<file path="config.mk">
export PLATFORM = asap7
export DESIGN_NAME = i_cache_refill
export DESIGN_NICKNAME = d
export VERILOG_FILES = /design/src/rtl/i_cache_refill.sv
export SDC_FILE = /design/constraint.sdc
export NUM_CORES = 1
export LEC_CHECK = 0
export ABC_AREA = 1
export BUFFER_PORTS_ARGS = -buffer_cell BUFx2_ASAP7_75t_R
export CAP_MARGIN = 0
export CORE_ASPECT_RATIO = 1.25
export CORE_MARGIN = 3
export CORE_UTILIZATION = 35
export CORNER = BC
export CTS_BUF_LIST = BUFx2_ASAP7_75t_R BUFx4_ASAP7_75t_R BUFx8_ASAP7_75t_R
export DETAILED_ROUTE_END_ITERATION = 8
export PLACE_DENSITY = 0.8
export SYNTH_ARGS = -nofsm -noshare
export SYNTH_HDL_FRONTEND = slang
export SYNTH_SLANG_ARGS = --single-unit
</file>
<file path="constraint.sdc">
# times in ps, capacitances in fF
create_clock -name clock -period 360 [get_ports clock]
set_input_delay 36 -clock clock [delete_from_list [all_inputs] [get_ports clock]]
set_output_delay 36 -clock clock [all_outputs]
set_load 1 [all_outputs]
</file>
<file path="src/rtl/i_cache_refill.sv">
// Instruction-cache line-fill engine: reads one line from backing memory and writes it into the cache array.
// The line's tag is invalidated first and revalidated at the end. Optional macro: CRITICAL_WORD_FIRST_EN.
module i_cache_refill #(
  parameter int DATA_WIDTH      = 32,
  parameter int ADD_WIDTH       = 12,
  parameter int CACHE_ADD_WIDTH = 8,
  parameter int WORDS_PER_LINE  = 4,
  localparam int OFF_W          = $clog2(WORDS_PER_LINE),
  localparam int IDX_W          = CACHE_ADD_WIDTH - OFF_W,
  localparam int TAG_W          = ADD_WIDTH - CACHE_ADD_WIDTH
) (
  input  logic                       clock,
  input  logic                       reset_n,
  input  logic                       req_valid,
  output logic                       req_ready,
  input  logic [ADD_WIDTH-1:0]       req_addr,
  output logic [ADD_WIDTH-1:0]       mem_rdaddress,
  output logic                       mem_rden,
  input  logic [DATA_WIDTH-1:0]      mem_data_out,
  output logic [CACHE_ADD_WIDTH-1:0] cache_wraddress,
  output logic                       cache_wden,
  output logic [DATA_WIDTH-1:0]      cache_data,
  output logic                       tag_we,
  output logic [IDX_W-1:0]           tag_index,
  output logic [TAG_W-1:0]           tag_value,
  output logic                       tag_valid,
  output logic                       fill_done,
`ifdef CRITICAL_WORD_FIRST_EN
  output logic                       crit_valid,
  output logic [DATA_WIDTH-1:0]      crit_data,
`endif
  output logic [1:0]                 dbg_state
);

  // Request handshake: a request is taken on a rising edge where req_valid && req_ready;
  // req_ready is high only in IDLE, and the requester must hold req_valid until then.
  typedef enum logic [1:0] {S_IDLE, S_READ, S_DRAIN, S_DONE} state_e;

  state_e                    state_q, state_d;
  logic [ADD_WIDTH-OFF_W-1:0] line_q, line_d;
  logic [OFF_W-1:0]          k_q, k_d;
  logic                      wr_en_q, wr_en_d;
  logic [OFF_W-1:0]          wr_off_q, wr_off_d;
  logic [OFF_W-1:0]          rd_off;

`ifdef CRITICAL_WORD_FIRST_EN
  logic [OFF_W-1:0]          crit_off_q, crit_off_d;
  logic                      first_wr_q, first_wr_d;
  // Line walk starts at the missing word and wraps around the line end.
  assign rd_off = crit_off_q + k_q;
`else
  assign rd_off = k_q;
`endif

  // State and datapath registers
  always_ff @(posedge clock or negedge reset_n) begin
    if (!reset_n) begin
      state_q  <= S_IDLE;
      line_q   <= '0;
      k_q      <= '0;
      wr_en_q  <= 1'b0;
      wr_off_q <= '0;
`ifdef CRITICAL_WORD_FIRST_EN
      crit_off_q <= '0;
      first_wr_q <= 1'b0;
`endif
    end else begin
      state_q  <= state_d;
      line_q   <= line_d;
      k_q      <= k_d;
      wr_en_q  <= wr_en_d;
      wr_off_q <= wr_off_d;
`ifdef CRITICAL_WORD_FIRST_EN
      crit_off_q <= crit_off_d;
      first_wr_q <= first_wr_d;
`endif
    end
  end

  // Next-state logic
  always_comb begin
    state_d  = state_q;
    line_d   = line_q;
    k_d      = k_q;
    // Data returns one cycle after the read, so the write trails the read by one cycle.
    wr_en_d  = (state_q == S_READ);
    wr_off_d = rd_off;
`ifdef CRITICAL_WORD_FIRST_EN
    crit_off_d = crit_off_q;
    first_wr_d = (state_q == S_READ) && (k_q == '0);
`endif
    case (state_q)
      S_IDLE: begin
        if (req_valid) begin
          state_d = S_READ;
          k_d     = '0;
          line_d  = req_addr[ADD_WIDTH-1:OFF_W];
`ifdef CRITICAL_WORD_FIRST_EN
          crit_off_d = req_addr[OFF_W-1:0];
`endif
        end
      end
      S_READ: begin
        k_d = k_q + 1'b1;
        if (k_q == OFF_W'(WORDS_PER_LINE - 1)) state_d = S_DRAIN;
      end
      S_DRAIN: state_d = S_DONE;
      S_DONE:  state_d = S_IDLE;
      default: state_d = S_IDLE;
    endcase
  end

  // Outputs
  always_comb begin
    req_ready       = (state_q == S_IDLE);
    mem_rden        = (state_q == S_READ);
    mem_rdaddress   = mem_rden ? {line_q, rd_off} : '0;
    cache_wden      = wr_en_q;
    cache_wraddress = wr_en_q ? {line_q[IDX_W-1:0], wr_off_q} : '0;
    cache_data      = wr_en_q ? mem_data_out : '0;
    tag_we          = ((state_q == S_READ) && (k_q == '0)) || (state_q == S_DONE);
    tag_valid       = (state_q == S_DONE);
    fill_done       = (state_q == S_DONE);
    tag_index       = line_q[IDX_W-1:0];
    tag_value       = line_q[ADD_WIDTH-OFF_W-1:IDX_W];
    dbg_state       = state_q;
`ifdef CRITICAL_WORD_FIRST_EN
    crit_valid      = first_wr_q;
    crit_data       = first_wr_q ? mem_data_out : '0;
`endif
  end

endmodule

</file>
==> results of run 1 <==
==> per-layer routing <==
| metal | wire length (um) | global-route usage, % | part of all wire (%) | vias to the layer above |
|---|---|---|---|---|
| M5 | 58 | 2.26 | 8.2 | 0 |
| M3 | 225 | 7.12 | 32 | 133 |
| M6 | 0 | 0 | 0 | 0 |
| M7 | 0 | 0 | 0 | - |
| M1 | - | - | - | 666 |
| M2 | 237 | 9.26 | 33 | 769 |
| M4 | 187 | 6.01 | 26 | 30 |
==> metrics by stage <==
stage / total power [mW] / cell area (um2) / hold slack (ps)
after floorplan: 0.416 / 18.2 / 19.1
after global placement: 0.546 / 27.1 / 41.8
after detailed placement: 0.551 / 27.1 / 42.6
after CTS: 0.586 / 27.4 / 7.24
after global routing: 0.607 / 27.4 / 6.38
final: 0.574 / 27.4 / 7.48
==> cell families (layout without fill, tap and decap cells) <==
family                 count (synthesis)  after routing  share of synthesized area (%)
AO/OA/AOI/OAI                         26             26                           17.0
flip-flops                            17             17                           36.9
AND/OR/NAND/NOR                       63             63                           32.6
buffers and inverters                 39            147                           13.2
other                                  1             17                          0.251
==> report_power, final <==
group	switching [mW]	internal, mW
registers	0.0397	0.119
clock network	0.0218	0.0149
logic	0.198	0.181
total	0.260	0.315
==> sequential cells by signal (all words and copies together), names as in the netlist <==
| name | count |
|---|---|
| line_q | 10 |
| dbg_state | 2 |
| k_q | 2 |
| wr_off_q | 2 |
| cache_wden | 1 |
==> worst max path at each step <==
stage / start / end / slack [ps] / depth (start not counted)
5_1_grt: cache_wden / cache_data[6] / 78 / 3
6_report: cache_wden / cache_data[6] / 90 / 3
3_3_place_gp: cache_wden / cache_data[28] / 128 / 3
3_5_place_dp: cache_wden / cache_data[6] / 126 / 3
2_1_floorplan: dbg_state[0] / mem_rdaddress[0] / 206 / 3
4_1_cts: cache_wden / cache_data[6] / 88 / 3
==> layout make-up <==
class	instances	area share, %
inverters	29	4.94
repair buffers	114	30.3
well taps	56	5.95
multi-input cells	89	31.6
flip-flops and latches	17	23.5
tie cells	17	2.71
clock buffers	4	1.06
==> Yosys cell counts, drive strengths merged <==
library cell  instances
NOR2                  9
NAND2                 9
AO21                  2
INV                  29
AOI21                 1
AND2                 33
OAI21                23
BUF                  10
DFFASRHQN            17
AND3                 12
TIEHI                 1
==> worst max-delay path, stage by stage (launching register included) <==
cell and delay, ps:
DFFASRHQNx1 74, INVx1 71, AND2x2 37, BUFx2 15
==> metrics.txt, run 1 <==
CTS tree=done; Multi-input gate area=8.66 um2; Sink Count=17; drt drc=0; Die Height=13.9 um; setup TNS=0 ps; dpl ws=126 ps; leak pwr=14.2 nW; final hold violation count=0; global-route wire length before repair=1.01 mm; post-synth cell types=18; number of global-route vias before repair=1575; FF+latch count, synth=17; pwr/cell area=20900 nW/um2; NumNets Final=318; WP data arrival=234 ps; peak fanout along the critical path=33; cells resized by post-CTS repair=0; number of antenna diodes=0; Via Count=1598; worst r2r dst=line_q[6]; pin count of the biggest net entering global routing=34; max-slew violations=0; type of the worst setup path=flop to primary output; reg2reg path depth=4; post-synth top area cell=DFFASRHQNx1; Startpoint Class=flop; CP required=324 ps; post-synthesis instance area=17.5 um2; placed insts=322; unrepaired setup endpoints after global routing=false; post-synth top area share=36.9%; 1st-pass router iterations=2; Chip Width=12.3 um; H-tree depth=1; Syn Inst Count=146; share of layout cells above drive strength 1=58.5%; GR Overflow Total=0; CTS root buffer=BUFx2; TritonCTS buffer count=3; Core ar.=47.4 um2; fin util=57.9%; buffers added on ports=114; Setup WS post-layout=89.7 ps; post-synthesis sequential area ratio=36.9%; Synth area leaders=DFFASRHQNx1, AND2x2, OAI21x1; Final Routed Wirelength=710 um; commonest non-fill, non-tap cell in the layout=BUFx2; area grow syn2layout=57.2%; initial DRC count=29; VDD IR max=3.22 mV; Period minus WS final=270 ps; Slew HR=56.3%; reg2reg start=dbg_state[1]; Storage cell area=6.44 um2; f_max=3700 MHz; Period Utilization, post-route=75.1%; Worst-Margin Slew=140 ps; CTS Hold Buffers Added=0; Clk pin slew, worst setup/hold paths=21 ps; remaining antenna violation count=0; total die area=171 um2; RePlAce Congestion=0.556; Cell Count, Final, Fillers Out=326; max cap viols=0; Starting Density=36.9%; Fill cells=292; GRT Overall Usage=4.87%; DR WL/cell=2.18 um; hpwl dp=645 um; Critical Path End Type=primary output; status=complete, no violations; worst min path class=input port to async pin; reg2reg setup slack=160 ps; Ys Warns=1; Rows=28; drt via density=4.90; highest-count cells in the layout ignoring fill and taps=BUFx2, AND2x2, INVx1; CTS Buffer Depth=2; Fin Clk Skew=2.24 ps; worst skew pair latency=32 ps; IO Pins=117; syn_area_per_cell=0.120 um2; final setup fails=0; Post-CTS Setup Bufs=0
No activity file was read; power rests on OpenSTA's default activity.
==> run 2: changes to the inputs <==
- ABC_AREA: 1 -> 0
- PLACE_DENSITY: 0.8 -> 0.81
- clock period: 360 -> 260 ps (I/O delays scaled with it)
==> metrics.txt, run 2 <==
RePlAce Congestion=0.576; post-synth cell types=21; Rows=27; total die area=166 um2; Slew HR=57.4%; Multi-input gate area=7.95 um2; Storage cell area=6.44 um2; Post-CTS Setup Bufs=0; Most used DFF post-synth=DFFASRHQNx1; worst skew pair latency=32 ps; Clk pin slew, worst setup/hold paths=21 ps; peak fanout along the critical path=33; f_max=4290 MHz; buffers added on ports=114; GR Overflow Total=0; Adder-Cell Fraction of Synth Area=0%; power share of the clock group=5.7%; remaining antenna violation count=0; VDD IR max=5.90 mV; post-synth top area share=39.1%; commonest non-fill, non-tap cell in the layout=BUFx2; Synth area leaders=DFFASRHQNx1, AND2x2, NOR2x1; post-synthesis sequential area ratio=39.1%; type of the worst setup path=flop to primary output; max-slew violations=0; drt via density=5.12; post-synth top area cell=DFFASRHQNx1; WP data arrival=207 ps; Period Utilization, post-route=89.7%; IO Pins=117; Ys Warns=1; sw frac=40.2%; main combinational cell family by area after synthesis=simple AND/OR/NAND/NOR gates; final setup fails=0; GRT Overall Usage=4.88%; Pint=0.527 mW; highest-count cells in the layout ignoring fill and taps=BUFx2, AND2x2, NOR2x1; NumNets Final=307; 1st-pass router iterations=4; FF+latch count, synth=17; global-route wire length before repair=975 um; DR WL/cell=2.22 um; CTS root buffer=BUFx2; async set-or-reset flop fraction in the synthesized netlist=100%; CTS Buffer Depth=2; worst min path class=input port to flop; commonest cells in the netlist=AND2x2, NOR2x1, DFFASRHQNx1, AND3x1, INVx1; max cap viols=0; Starting Density=37.0%; Seq pwr share=24.7%; number of antenna diodes=0; syn_area_per_cell=0.124 um2; sw power=0.354 mW; post-synthesis compound-gate area fraction=10.9%; max reg flops=10; Startpoint Class=flop; xor/xnor share of the synthesized area=0%; initial DRC count=105; CTS tree=done; unrepaired setup endpoints after global routing=false; Sink Count=17; setup TNS=0 ps; Worst-Margin Slew=136 ps; Critical Path End Type=primary output; Comb power frac=69.6%; H-tree depth=1; drt drc=0; Period minus WS final=233 ps; post-synthesis instance area=16.5 um2; status=complete, no violations; Final Routed Wirelength=694 um; final hold violation count=0; Chip Width=12.1 um; number of global-route vias before repair=1482; TritonCTS buffer count=3; pin count of the biggest net entering global routing=34; Fill cells=249; Largest Register=line_q; Die Height=13.7 um; pwr/cell area=33400 nW/um2; most numerous cell in the Yosys netlist=AND2x2; Via Count=1604; Fin Clk Skew=1.69 ps; Syn Inst Count=133; leak pwr=14.2 nW; area share of and/or/nand/nor cells after synthesis=37.3%; share of layout cells above drive strength 1=64.9%; Final Power=0.881 mW; CP required=234 ps; Core ar.=44.5 um2; area grow syn2layout=60.0%; hpwl dp=625 um
## run 2: cell types whose count changed after synthesis, moves of 2 or more
cell,change
OAI21x1,-23
INVx1,-11
NOR2x1,+11
AO21x2,+9
NAND2x1,-6
AND3x1,+2
AO21x1,+2
BUFx2,+2
BUFx3,-2
BUFx4f,-2
BUFx6f,+2
NAND2x2,-2
## run 2: metal layers
layer  vias to the layer above  global-route usage, %  wire [um]
M2                         766                   9.37        243
M5                           2                   2.87         77
M1                         643                      -          -
M7                           -                      0          0
M3                         153                   6.12        191
M4                          38                   6.50        182
M6                           2                      0          0
## run 2: final timing paths
path	start	endpoint	cells past startpoint	slack (ps)
max in group asynchronous	reset_n	k_q[1]	2	239
min	req_addr[9]	line_q[7]	2	6
max reg2reg	dbg_state[0]	line_q[5]	2	81
max	cache_wden	cache_data[31]	4	27
min reg2reg	k_q[0]	wr_off_q[0]	1	48
min in group asynchronous	reset_n	line_q[6]	2	7
## run 2: cell families (layout without fill, tap and decap cells)
group | Yosys count | after routing
AOI/OAI and AO/OA | 17 | 17
other | 1 | 17
and+or+nand+nor | 70 | 70
DFF | 17 | 17
buffers and inverters | 28 | 138
## run 2: power by group through the flow
stage	Combinational [mW]	Sequential, mW	Clock [mW]
finish	0.613	0.218	0.0503
global route	0.657	0.221	0.0542
CTS	0.629	0.218	0.0508
detailed placement	0.628	0.221	0
global placement	0.622	0.221	0
floorplan	0.405	0.211	0
## run 2: layout make-up
class                      count  share of cell area [%]
timing repair buffer         117                    32.5
multi-input combinational     87                    30.1
sequential                    17                    24.4
tap                           54                    5.97
inverter                      17                    3.04
tie                           17                    2.82
clock buffer                   4                    1.11
## run 2: what timing repair did
item,4_1_cts,5_1_grt
hold buffers,1,0
endpoints found under the hold margin,17,0
gates resized for setup,0,0
## run 2: stage by stage
stage / instance area, um2 / std cells / hold WS, ps / util, % / worst slack (ps)
after floorplan: 17.2 / 149 / 9.10 / - / 117
after global placement: 26.0 / 308 / 33.0 / 58.4 / 63.1
after detailed placement: 26.0 / 308 / 33.2 / 58.4 / 62.4
after CTS: 26.4 / 313 / 5.60 / 59.3 / 24.1
after global routing: 26.4 / 313 / 2.93 / 59.3 / 15.3
final: 26.4 / 313 / 5.91 / 59.3 / 26.9
## run 2: worst max-delay path: stages, from the launching register on
cell	delay, ps
DFFASRHQNx1	41
BUFx3	23
INVx1	64
AND2x2	30
BUFx2	15
==> run 3: changes to the inputs <==
- ABC_AREA: 0 -> unset
- clock period: 260 -> 255 ps (I/O delays scaled with it)
==> metrics.txt, run 3 (same netlist as run 2, synthesis figures left out) <==
Worst-Margin Slew=137 ps; drt via density=5.10; WP buf/inv=2; Comb power frac=69.4%; remaining antenna violation count=0; CTS tree=done; share of layout cells above drive strength 1=64.9%; drt drc=0; delay of the slowest cell on the worst path=63 ps; Post-CTS Setup Bufs=0; Period Utilization, post-route=83.5%; VDD IR max=5.90 mV; buffers added on ports=114; TritonCTS buffer count=3; Final Routed Wirelength=698 um; NumNets Final=307; GRT Overall Usage=4.85%; cells resized by post-CTS repair=0; leak pwr=14.2 nW; global-route wire length before repair=970 um; Critical Path End Type=primary output; Period minus WS final=213 ps; Largest Register=line_q; Sink Count=17; Rows=27; Crit path max-delay family=buffers and inverters; hpwl dp=628 um; area grow syn2layout=60.0%; number of global-route vias before repair=1523; pwr/cell area=34100 nW/um2; DR WL/cell=2.23 um; f_max=4690 MHz; total die area=166 um2; Critical Path, Cell by Cell=INVx1 -> AND2x2 -> BUFx2; initial DRC count=68; Cell Count, Final, Fillers Out=313; max cap viols=0; slowest stage cell, crit path=INVx1; IO Pins=117; Starting Density=37.0%; worst skew pair latency=32 ps; commonest non-fill, non-tap cell in the layout=BUFx2; Core ar.=44.5 um2; peak fanout along the critical path=33; final setup fails=0; Seq pwr share=24.9%; max reg flops=10; max-slew violations=0; number of antenna diodes=0; WP data arrival=188 ps; Fill cells=260; H-tree depth=1; CTS Hold Buffers Added=1; 1st-pass router iterations=4; Die Height=13.7 um; Pint=0.537 mW; pin count of the biggest net entering global routing=34; worst min path class=input port to flop; RePlAce Congestion=0.575; CTS Buffer Depth=2; Chip Width=12.1 um; type of the worst setup path=flop to primary output; sw power=0.362 mW; final hold violation count=0; unrepaired setup endpoints after global routing=false; Via Count=1595; setup TNS=0 ps; Multi-input gate area=7.95 um2; CTS root buffer=BUFx2; Slew HR=57.1%; power share of the clock group=5.7%; Clk pin slew, worst setup/hold paths=21 ps; Fin Clk Skew=2.26 ps; Storage cell area=6.44 um2; Startpoint Class=flop; sw frac=40.2%; Final Power=0.899 mW; CP required=230 ps; GR Overflow Total=0; placed insts=308; status=complete, no violations; highest-count cells in the layout ignoring fill and taps=BUFx2, AND2x2, NOR2x1
[run 3: power by group through the flow]
stage,clock network (mW),logic (mW),registers [mW]
after floorplan,0,0.413,0.215
after global placement,0,0.633,0.226
after detailed placement,0,0.639,0.227
after CTS,0.0513,0.640,0.224
after global routing,0.0541,0.669,0.227
final,0.0512,0.624,0.224
[run 3: final timing paths]
path | slack (ps) | cells after the start | start | endpoint
min | 6 | 2 | req_addr[11] | line_q[9]
max reg2reg | 75 | 2 | dbg_state[0] | line_q[2]
max in group asynchronous | 235 | 2 | reset_n | k_q[0]
min in group asynchronous | 8 | 2 | reset_n | line_q[6]
max | 42 | 3 | cache_wden | cache_data[21]
min reg2reg | 47 | 1 | k_q[0] | wr_off_q[0]
[run 3: cell type report]
cell class	instances	area share [%]
tap	54	5.97
clock buffer	4	1.11
sequential	17	24.4
timing repair buffer	117	32.5
tie	17	2.82
inverter	17	3.04
multi-input combinational	87	30.1
[run 3: stage by stage]
step / cell area [um2] / setup slack [ps] / utilization (%) / hold slack, ps
floorplan: 17.2 / 112 / - / 8.60
global placement: 26.0 / 80.6 / 58.4 / 32.5
global route: 26.4 / 32.7 / 59.3 / 4.56
CTS: 26.4 / 40.7 / 59.3 / 5.77
finish: 26.4 / 42.0 / 59.3 / 5.63
detailed placement: 26.0 / 78.5 / 58.4 / 32.5
[run 3: routing by layer]
metal | track usage [%] | wire length, um
M3 | 6.26 | 200
M6 | 0 | 0
M4 | 6.50 | 180
M5 | 2.77 | 75
M2 | 9.14 | 242
M7 | 0 | 0
